--- config.mk ---
export PLATFORM = asap7
export DESIGN_NAME = tri_mon
export DESIGN_NICKNAME = d
export VERILOG_FILES = /design/src/rtl/tri_mon.sv
export SDC_FILE = /design/constraint.sdc
export NUM_CORES = 1
export LEC_CHECK = 0
export ABC_AREA = 1
export BUFFER_PORTS_ARGS = -buffer_cell BUFx3_ASAP7_75t_R
export CAP_MARGIN = 25
export CORE_ASPECT_RATIO = 0.5
export CORE_MARGIN = 0.5
export CORE_UTILIZATION = 46
export CORNER = TC
export CTS_CLUSTER_SIZE = 25
export DETAILED_ROUTE_END_ITERATION = 10
export PLACE_DENSITY = 0.65
export SLEW_MARGIN = 30
export SYNTH_ARGS = -nofsm -noshare
export SYNTH_HDL_FRONTEND = slang
export SYNTH_SLANG_ARGS = --single-unit
--- constraint.sdc ---
# times in ps, capacitances in fF
create_clock -name clk -period 690 [get_ports clk]
set_input_delay 207 -clock clk [delete_from_list [all_inputs] [get_ports clk]]
set_output_delay 207 -clock clk [all_outputs]
set_load 0.5 [all_outputs]
--- src/rtl/tri_mon.sv ---
// Triangle-wave monitor: tracks slope, peaks, valleys, valley-to-valley period and illegal steps.
// Latency: one cycle; every output is registered on the edge that accepts the sample.
// Backpressure: none; din is consumed only when din_vld=1, and all state holds otherwise.
module tri_mon #(
  parameter int STEP  = 1,
  parameter int CNT_W = 16
) (
  input  logic             clk,
  input  logic             res,
  input  logic             din_vld,
  input  logic [8:0]       din,
  output logic             dir,
  output logic [8:0]       peak_val,
  output logic [8:0]       valley_val,
  output logic [CNT_W-1:0] period,
  output logic             period_vld,
  output logic             locked,
  output logic             step_err,
  output logic [7:0]       err_cnt
);

  typedef enum logic [1:0] {IDLE, SEED, RISE, FALL} state_t;

  localparam logic signed [9:0] STEP_POS = 10'(STEP);
  localparam logic signed [9:0] STEP_NEG = -STEP_POS;
  localparam logic [CNT_W-1:0]  CNT_ONE  = {{(CNT_W-1){1'b0}}, 1'b1};

  state_t            state_q;
  state_t            state_d;
  logic [8:0]        prev;
  logic [CNT_W-1:0]  smp_cnt;
  logic [CNT_W-1:0]  valley_idx;
  logic [CNT_W-1:0]  period_new;
  logic              armed;
  logic signed [9:0] delta;
  logic              step_up;
  logic              step_dn;
  logic              bad_step;
  logic              peak_hit;
  logic              valley_hit;
  logic              dir_d;

  // Plain signed difference: 511->0 and 0->511 come out as +/-511, never as a legal step.
  assign delta   = $signed({1'b0, din}) - $signed({1'b0, prev});
  assign step_up = (delta == STEP_POS);
  assign step_dn = (delta == STEP_NEG);

  // Valleys are stamped with the index of the detecting sample; the difference equals
  // the distance between the valley samples themselves.
  assign period_new = smp_cnt - valley_idx;

  // State register.
  always_ff @(posedge clk or posedge res) begin
    if (res) begin
      state_q <= IDLE;
    end else begin
      state_q <= state_d;
    end
  end

  // Next-state decode and per-sample event strobes.
  always_comb begin
    state_d    = state_q;
    bad_step   = 1'b0;
    peak_hit   = 1'b0;
    valley_hit = 1'b0;
    dir_d      = dir;
    if (din_vld) begin
      case (state_q)
        IDLE: begin
          state_d = SEED;
        end
        SEED: begin
          if (step_up) begin
            state_d = RISE;
            dir_d   = 1'b1;
          end else if (step_dn) begin
            state_d = FALL;
            dir_d   = 1'b0;
          end else begin
            bad_step = 1'b1;
            dir_d    = 1'b0;
          end
        end
        RISE: begin
          if (step_dn) begin
            peak_hit = 1'b1;
            state_d  = FALL;
            dir_d    = 1'b0;
          end else if (!step_up) begin
            bad_step = 1'b1;
            state_d  = SEED;
            dir_d    = 1'b0;
          end
        end
        FALL: begin
          if (step_up) begin
            valley_hit = 1'b1;
            state_d    = RISE;
            dir_d      = 1'b1;
          end else if (!step_dn) begin
            bad_step = 1'b1;
            state_d  = SEED;
            dir_d    = 1'b0;
          end
        end
        default: begin
          state_d = IDLE;
        end
      endcase
    end
  end

  // Datapath: sample history, extremes, period measurement and error accounting.
  always_ff @(posedge clk or posedge res) begin
    if (res) begin
      prev       <= '0;
      smp_cnt    <= '0;
      valley_idx <= '0;
      armed      <= 1'b0;
      dir        <= 1'b0;
      peak_val   <= '0;
      valley_val <= '0;
      period     <= '0;
      period_vld <= 1'b0;
      locked     <= 1'b0;
      step_err   <= 1'b0;
      err_cnt    <= '0;
    end else begin
      period_vld <= 1'b0;
      step_err   <= 1'b0;
      if (din_vld) begin
        prev <= din;
        dir  <= dir_d;
        if (smp_cnt != '1) begin
          smp_cnt <= smp_cnt + CNT_ONE;
        end
        if (peak_hit) begin
          peak_val <= prev;
        end
        if (valley_hit) begin
          valley_val <= prev;
          valley_idx <= smp_cnt;
          armed      <= 1'b1;
          // The first valley after a (re)start only arms; later ones report a period.
          if (armed) begin
            period     <= period_new;
            period_vld <= 1'b1;
            locked     <= (period_new == period);
          end
        end
        if (bad_step) begin
          step_err <= 1'b1;
          locked   <= 1'b0;
          armed    <= 1'b0;
          if (err_cnt != 8'hFF) begin
            err_cnt <= err_cnt + 8'd1;
          end
        end
      end
    end
  end

endmodule

==> results of run 1 <==
==> where the power goes <==
part           leakage [nW]  internal (mW)  switching [mW]
logic                  76.0         0.0928           0.125
registers              15.5          0.135          0.0246
clock network          3.01         0.0554          0.0582
total                  94.5          0.283           0.208
==> synth_stat cells, types with 10 or more instances <==
| master | number | area (µm²) |
|---|---|---|
| AND2x2 | 19 | 1.66 |
| NAND2x1 | 124 | 10.8 |
| BUFx3 | 11 | 0.962 |
| NOR2x1 | 140 | 12.2 |
| AOI21x1 | 59 | 6.88 |
| XNOR2x2 | 16 | 2.57 |
| AO21x1 | 43 | 3.76 |
| OAI21x1 | 82 | 9.56 |
| OR3x1 | 10 | 0.875 |
| XOR2x2 | 45 | 7.22 |
| BUFx2 | 15 | 1.09 |
| INVx1 | 123 | 5.38 |
| NAND3x1 | 19 | 3.05 |
| NOR3x1 | 10 | 1.60 |
| DFFASRHQNx1 | 90 | 34.1 |
==> cell type report <==
class                      instances  area share [%]
timing repair buffer              62            4.59
tap                               78            1.90
sequential                        90            28.6
tie                               90            3.29
clock buffer                      11            1.55
inverter                         125            4.65
multi-input combinational        606            54.8
clock inverter                     4           0.683
==> through the flow <==
step / instance area, µm² / total power [mW] / hold WS [ps] / setup WS, ps
after floorplan: 112 / 0.359 / 54.8 / 125
after global placement: 117 / 0.379 / 56.7 / 66.5
after detailed placement: 117 / 0.382 / 56.7 / 57.9
after CTS: 119 / 0.495 / 56.2 / 119
after global routing: 119 / 0.513 / 57.9 / 97.9
final: 119 / 0.491 / 56.1 / 109
==> registers in the layout, summed over array words and instances (netlist names), 2 cells and up <==
name / count
valley_idx: 16
prev: 9
err_cnt: 8
period: 16
valley_val: 9
state_q: 2
smp_cnt: 16
peak_val: 9
==> final timing paths <==
path                                            from                        end  slack [ps]  depth (start not counted)
max reg2reg                      prev[0]$_DFFE_PP0P_  valley_idx[0]$_DFFE_PP0P_         179                         15
min reg2reg                valley_val[1]$_DFFE_PP0P_  valley_val[1]$_DFFE_PP0P_          56                          1
min in group asynchronous                        res    peak_val[8]$_DFFE_PP0P_         184                          2
max                                           din[0]  valley_idx[0]$_DFFE_PP0P_         109                         16
min                        valley_val[1]$_DFFE_PP0P_  valley_val[1]$_DFFE_PP0P_          56                          1
max in group asynchronous                        res  valley_idx[1]$_DFFE_PP0P_         366                          3
==> kinds of logic after synthesis <==
| family | count (synthesis) | share of synthesized area [%] |
|---|---|---|
| other | 1 | 0.0406 |
| xor gates and xnor gates | 61 | 9.09 |
| DFF | 90 | 31.7 |
| buffers and inverters | 154 | 7.45 |
| adders and majority gates | 2 | 0.379 |
| AOI/OAI and AO/OA | 197 | 20.4 |
| and+or+nand+nor | 346 | 30.9 |
==> metal layers <==
metal	part of all wire (%)	global-route usage [%]	vias to the layer above
M4	6.2	2.74	55
M6	0	0	0
M2	45	22.4	3866
M7	0	0	-
M1	-	-	2828
M5	2.2	1.95	0
M3	47	16.8	227
==> results.txt, run 1 <==
Routed WL: 1.82 mm
Worst Skew: 3.73 ps
Layout Cells excl Fill: 1066
Setup_tns: 0 ps
Post-Syn Instances: 851
Hold crit path type: flop to flop
Placed cell count: 1051
Vias: 6976
Slew HR: 38.0%
Drt pass-1 iters: 4
Critical-path cell list: BUFx3 -> NOR2x1 -> INVx1 -> FAx1 -> INVx1 -> XOR2x2 -> NOR2x1 -> OAI21x1 -> NOR2x1 -> NAND2x1 -> NOR3x1 -> NAND2x2 -> NOR2x2 -> BUFx3 -> NOR2x1 -> AO21x1
Worst-Skew Late Latency: 57 ps
Top cell by count, worst path: NOR2x1
Row count: 39
Average cell area after synthesis: 0.126 µm²
Vias in the first global route: 6612
Async SR Flop Fraction: 100%
Clock transition at the registers of the reported paths: 18 ps
Final HPWL DP: 1.47 mm
DRT M2 WL: 813 µm
Sequential share of the synthesized area: 31.7%
Leak pwr: 94.5 nW
RD Place Congestion: 0.559
RSZ-0062 raised after global routing: no
CTS resizes: 0
Maximum number of pins on one net before global-route repair: 62
Clock Tree Root: BUFx8
CP required: 728 ps
Inserted Diodes: 0
DR WL M4: 112 µm
Hold Violations, Final: 0
Die Wd: 22.6 µm
CTS Buf Count: 9
# DRC: 0
Worst path arrival time: 618 ps
CP top delay family: simple AND/OR/NAND/NOR gates
CORE AREA: 227 µm²
H-tree lvl count: 3
Ys Warns: 1
Crit path launch type: primary input
Peak Freq: 1.72 GHz
GRT Util Overall: 8.94%
Slew Limit Fails: 0
Fill cells: 1243
Setup repair bufs after CTS: 0
Pwr Density: 4110 nW/µm²
Share of cells above drive strength 1: 18.2%
Layout area overhead: 11.0%
Slew of the pin with the lowest slew margin: 198 ps
CTS sink cnt: 90
I/O Buffers: 57
Synth Flop Type: DFFASRHQNx1
Final core utilization: 52.7%
Max-cap violations: 0
Crit-path slowest cell: BUFx3
Yosys reg bits: 90
Cell Area, Synth: 108 µm²
Multi-input logic area: 65.4 µm²
Commonest non-fill, non-tap cells in the layout: 140 x NOR2x1, 124 x NAND2x1, 122 x INVx1
Remaining Overflow, GRT: 0
Crit end category: flop
Routed wire per std cell: 1.71 µm
Violation count after the first detailed-route iteration: 80
DIE AREA: 267 µm²
Peak supply drop: 1.98 mV
Slowest stage delay, CP: 55 ps
Antenna Nets Post-Route: 0
Die Y-Extent: 11.8 µm
CP Class: primary input to flop
First-pass GRT wire length: 3.06 mm
Reg area: 34.1 µm²
Nets: 998
WP buf/inv: 4
CTS tree: built
Clock Path Buffers: 2
CTS Hold Bufs: 0
# setup viols final: 0
Starting Density: 47.4%
Final Cycle Share: 84.1%
Outcome: complete, no violations
Tmin final: 581 ps
Yosys cell types: 32
CP max FO: 42
Most common cell after layout, fill and taps aside: NOR2x1
I/O pin count: 58
DR WL M3: 852 µm
Vias per inst: 6.54
Note: power is estimated with default switching activity, not from simulation.
==> run 2, diff against run 1 <==
--- a/config.mk
+++ b/config.mk
@@ -5,7 +5,7 @@
 export SDC_FILE = /design/constraint.sdc
 export NUM_CORES = 1
 export LEC_CHECK = 0
-export ABC_AREA = 1
+export ABC_AREA = 0
 export BUFFER_PORTS_ARGS = -buffer_cell BUFx3_ASAP7_75t_R
 export CAP_MARGIN = 25
 export CORE_ASPECT_RATIO = 0.5
@@ -14,7 +14,7 @@
 export CORNER = TC
 export CTS_CLUSTER_SIZE = 25
 export DETAILED_ROUTE_END_ITERATION = 10
-export PLACE_DENSITY = 0.65
+export PLACE_DENSITY = 0.66
 export SLEW_MARGIN = 30
 export SYNTH_ARGS = -nofsm -noshare
 export SYNTH_HDL_FRONTEND = slang
==> constraint.sdc (replaced) <==
# times in ps, capacitances in fF
create_clock -name clk -period 560 [get_ports clk]
set_input_delay 168 -clock clk [delete_from_list [all_inputs] [get_ports clk]]
set_output_delay 168 -clock clk [all_outputs]
set_load 0.5 [all_outputs]
==> run 2 against run 1 <==
  * Final cell count decreased by 23%
  * Clock power decreased by 11%
  * Register-to-register slack got worse by 95 ps
  * Routed wire length decreased by 12%
  * Critical endpoint is now valley_idx[5]$_DFFE_PP0P_
  * Sequential share of layout area increased by 6.6 points
  * Final area decreased by 19%
  * Critical path type unchanged
  * Sequential cell count unchanged
==> results.txt, run 2 <==
Outcome: complete, no violations
Clock Tree Root: BUFx4
Design Area, Final: 97.0 µm²
Slew Limit Fails: 0
CTS tree: built
Setup crit start: din[0]
Synth cell count leaders: 90 x DFFASRHQNx1, 90 x INVx1, 61 x XNOR2x2
DRT M2 WL: 687 µm
Slowest stage delay, CP: 39 ps
Vias: 5736
Hold Startpoint: valley_idx[15]$_DFFE_PP0P_
Peak supply drop: 1.61 mV
Crit end category: flop
Hold Violations, Final: 0
Clock transition at the registers of the reported paths: 28 ps
WP buf/inv: 5
CTS sink cnt: 90
Synth Flop Type: DFFASRHQNx1
Die Wd: 20.2 µm
Antenna Nets Post-Route: 0
Max-cap violations: 0
Share of cells above drive strength 1: 39.1%
Final Cycle Share: 90.3%
Drt pass-1 iters: 3
Fin Hold WS: 60.4 ps
Final HPWL DP: 1.21 mm
H-tree lvl count: 3
Placed cell area: 95.5 µm²
Hold crit path type: flop to flop
DR WL M3: 774 µm
Die Y-Extent: 10.6 µm
Slew HR: 39.0%
Final core utilization: 53.7%
Crit path launch type: primary input
Vias in the first global route: 5281
CTS Hold Bufs: 0
Nets: 764
Violation count after the first detailed-route iteration: 116
Cell Area, Synth: 84.8 µm²
Routed WL: 1.60 mm
Sequential share of the synthesized area: 40.2%
DR WL M4: 117 µm
I/O pin count: 58
Critical R2R Launch: prev[0]$_DFFE_PP0P_
Worst Skew: 5.91 ps
GRT Util Overall: 9.47%
Top flop regs: period (16), smp_cnt (16), valley_idx (16)
CP Class: primary input to flop
CORE AREA: 181 µm²
Area share of the leading cell type in the synthesized netlist: 40.2%
Yosys reg bits: 90
RD Place Congestion: 0.564
CTS resizes: 0
First-pass GRT wire length: 2.59 mm
Starting Density: 47.0%
Average cell area after synthesis: 0.142 µm²
Ys Warns: 1
Yosys cell types: 43
Commonest non-fill, non-tap cells in the layout: 90 x DFFASRHQNx1, 90 x TIEHIx1, 89 x INVx1
Post-Syn Instances: 597
Largest area contributor in the netlist: DFFASRHQNx1
CP required: 607 ps
RSZ-0062 raised after global routing: no
# setup viols final: 0
CP top delay family: simple AND/OR/NAND/NOR gates
Clock Path Buffers: 2
DIE AREA: 214 µm²
CP max FO: 22
Critical-path cell list: BUFx3 -> OR2x2 -> FAx1 -> INVx1 -> AO21x1 -> AO221x1 -> BUFx3 -> AOI22x1 -> OR4x1 -> BUFx3 -> AND4x1 -> NAND2x1 -> BUFx6f -> NAND2x1 -> OA21x2
Tmin final: 506 ps
Worst-Skew Late Latency: 67 ps
Leak pwr: 81.8 nW
CTS Buf Count: 9
Inserted Diodes: 0
Worst path arrival time: 553 ps
Async SR Flop Fraction: 100%
Maximum number of pins on one net before global-route repair: 59
Worst reg2reg setup slack: 83 ps
Vias per inst: 6.96
Synth area leaders: DFFASRHQNx1 40%, XNOR2x2 12%, OA21x2 7.0%, AO21x1 4.6%, INVx1 4.6%
Layout area overhead: 14.3%
Pwr Density: 5040 nW/µm²
Row count: 35
Peak Freq: 1.98 GHz
# DRC: 0
I/O Buffers: 57
Slew of the pin with the lowest slew margin: 195 ps
Setup repair bufs after CTS: 0
Top cell by count, worst path: BUFx3
Crit-path slowest cell: AND4x1
Routed wire per std cell: 1.94 µm
Remaining Overflow, GRT: 0
run 2: cell types whose count changed after synthesis, moves of 33 or more:
cell / previous run / this run
NAND2x1: 124 / 37
AOI21x1: 59 / 8
OAI21x1: 82 / 7
XOR2x2: 45 / 11
XNOR2x2: 16 / 61
NOR2x1: 140 / 8
OA21x2: 4 / 58
INVx1: 123 / 90
run 2: cell families after synthesis:
| logic type | synth area share (%) |
|---|---|
| simple gates | 16.8 |
| flops | 40.2 |
| xor+xnor | 14.8 |
| compound gates | 19.1 |
| buf+inv | 6.84 |
| other cells | 0.0516 |
| fa+ha+maj | 2.18 |
run 2: final timing paths:
kind,to,cells after the start
min in group asynchronous,valley_val[0]$_DFFE_PP0P_,2
max in group asynchronous,smp_cnt[7]$_DFFE_PP0P_,3
worst min register to register,valley_idx[15]$_DFFE_PP0P_,1
worst max register to register,valley_idx[5]$_DFFE_PP0P_,14
worst min-delay path,valley_idx[15]$_DFFE_PP0P_,1
worst max-delay path,valley_idx[5]$_DFFE_PP0P_,15
run 2: metrics by stage:
step | setup slack (ps) | power, mW | setup TNS (ps) | cells
floorplan | -16.0 | 0.355 | -45.5 | 686
global placement | -6.27 | 0.390 | -133 | 809
detailed placement | -10.8 | 0.392 | -214 | 809
CTS | 58.5 | 0.492 | 0 | 824
global route | 44.5 | 0.508 | 0 | 824
finish | 54.4 | 0.489 | 0 | 824
run 2: final cells by class:
cell class	instances	area, µm²
multi-input cells	395	44.9
inverters	91	4.07
repair buffers	73	6.50
clock inverters	4	0.350
flip-flops and latches	90	34.1
fillers	947	83.7
tie cells	90	3.94
clock buffers	11	1.06
well taps	70	2.04
run 2: power by group:
group	switching [mW]	internal (mW)	total [mW]
clock network	0.0662	0.0361	0.102
logic	0.0875	0.110	0.198
registers	0.0279	0.161	0.189
run 2: metal layers:
layer | track usage [%] | share of wire [%] | vias up
M5 | 1.33 | 1.5 | 0
M6 | 0 | 0 | 0
M2 | 23.2 | 43 | 3262
M7 | 0 | 0 | -
M4 | 2.76 | 7.3 | 35
M3 | 18.9 | 48 | 251
M1 | - | - | 2188
==> run 3, diff against run 2 <==
==> constraint.sdc (replaced) <==
# times in ps, capacitances in fF
create_clock -name clk -period 500 [get_ports clk]
set_input_delay 150 -clock clk [delete_from_list [all_inputs] [get_ports clk]]
set_output_delay 150 -clock clk [all_outputs]
set_load 0.5 [all_outputs]
==> run 3 against run 2 <==
  * Die area is the same
  * Routed wire length grew 0.87%
  * Sequential cell count is the same
  * Global-route usage is essentially flat
  * Critical path type unchanged
  * Largest cell class unchanged
  * Final area grew 2.5%
  * Register-to-register slack lost 53 ps
  * Highest routed layer unchanged
  * Sequential power grew 11%
==> results.txt, run 3 (synthesized netlist as in run 2, its figures left out) <==
Hold crit path type: flop to flop
Nets: 777
GRT Util Overall: 9.52%
I/O Buffers: 57
Slew HR: 48.8%
Final Cycle Share: 98.4%
Top flop regs: period (16), smp_cnt (16), valley_idx (16)
Remaining Overflow, GRT: 0
Tmin final: 492 ps
Layout area overhead: 17.1%
# DRC: 0
RSZ-0062 raised after global routing: no
Starting Density: 47.0%
Vias in the first global route: 5315
I/O pin count: 58
Final HPWL DP: 1.22 mm
Hold Violations, Final: 0
Vias: 5872
DIE AREA: 214 µm²
Placed cell area: 97.1 µm²
Max-cap violations: 0
Fill cells: 981
Vias per inst: 7.01
CP required: 549 ps
CTS Buf Count: 9
Worst-Skew Late Latency: 68 ps
Inserted Diodes: 0
Slew of the pin with the lowest slew margin: 164 ps
Design Area, Final: 99.3 µm²
Total Power: 574 µW
CTS resizes: 0
Pwr Density: 5780 nW/µm²
CTS tree: built
CTS Hold Bufs: 0
Drt pass-1 iters: 3
Antenna Nets Post-Route: 0
CP Class: primary input to flop
Maximum number of pins on one net before global-route repair: 47
CORE AREA: 181 µm²
Clock Tree Root: BUFx4
CP max FO: 26
Die Y-Extent: 10.6 µm
Final core utilization: 55.0%
Slew Limit Fails: 0
Leak pwr: 85.0 nW
Worst Skew: 5.23 ps
Reg area: 34.1 µm²
Outcome: complete, no violations
H-tree lvl count: 3
First-pass GRT wire length: 2.61 mm
Worst path arrival time: 542 ps
RD Place Congestion: 0.558
Peak Freq: 2.03 GHz
Crit path launch type: primary input
Clock Path Buffers: 2
# setup viols final: 0
Commonest non-fill, non-tap cells in the layout: 90 x DFFASRHQNx1, 90 x TIEHIx1, 89 x INVx1
Share of cells above drive strength 1: 40.8%
Row count: 35
Die Wd: 20.2 µm
Multi-input logic area: 45.1 µm²
Routed wire per std cell: 1.93 µm
Violation count after the first detailed-route iteration: 154
Crit end category: flop
Clock transition at the registers of the reported paths: 30 ps
Peak supply drop: 2.45 mV
Setup repair bufs after CTS: 0
CTS sink cnt: 90
Routed WL: 1.62 mm
[run 3: changes by cell type in the layout (fill, tap and decap cells not counted), sizes merged]
cell / change
BUF: +13
INV: -1
CKINVDC: +2
[run 3: critical path, cell delays in order]
cell	delay (ps)
BUFx3	15
OR2x2	24
FAx1	29
INVx1	19
AO21x1	27
AO221x1	42
OA211x2	44
OR4x1	38
BUFx3	24
AND4x1	24
NAND2x1	22
BUFx6f	39
OA21x2	32
[run 3: power breakdown]
part	internal, mW	leakage, nW	switching, mW
logic	0.127	68.0	0.100
clock network	0.0557	2.31	0.0821
registers	0.180	14.7	0.0293
total	0.363	85.0	0.211
[run 3: cell type report]
type | count | share of cell area [%]
multi-input cells | 395 | 45.4
clock buffers | 11 | 1.34
tie cells | 90 | 3.96
well taps | 70 | 2.05
inverters | 91 | 4.09
flip-flops and latches | 90 | 34.3
repair buffers | 86 | 7.87
clock inverters | 5 | 0.939
[run 3: through the flow]
step	std cells	setup TNS [ps]	setup WS, ps	hold slack, ps
after detailed placement	822	-2753	-55.3	61.9
final	838	0	7.79	59.9
after floorplan	686	-612	-57.6	59.4
after global routing	838	0	1.81	64.8
after global placement	822	-2554	-51.9	61.5
after CTS	838	0	13.5	60.5
[run 3: worst paths after layout]
check | from | end | slack (ps) | cells after the start
worst max register to register | prev[1]$_DFFE_PP0P_ | valley_val[3]$_DFFE_PP0P_ | 30 | 11
worst min register to register | valley_idx[15]$_DFFE_PP0P_ | valley_idx[15]$_DFFE_PP0P_ | 60 | 1
min in group asynchronous | res | valley_val[0]$_DFFE_PP0P_ | 101 | 2
worst max-delay path | din[0] | valley_val[3]$_DFFE_PP0P_ | 8 | 13
worst min-delay path | valley_idx[15]$_DFFE_PP0P_ | valley_idx[15]$_DFFE_PP0P_ | 60 | 1
max in group asynchronous | res | period[7]$_DFFE_PP0P_ | 268 | 3
[run 3: layer usage]
layer  global-route usage (%)  routed length (µm)
M2                       23.5                 695
M3                       19.1                 790
M4                       2.53                 105
M5                       1.37                  24
M6                          0                   0
M7                          0                   0
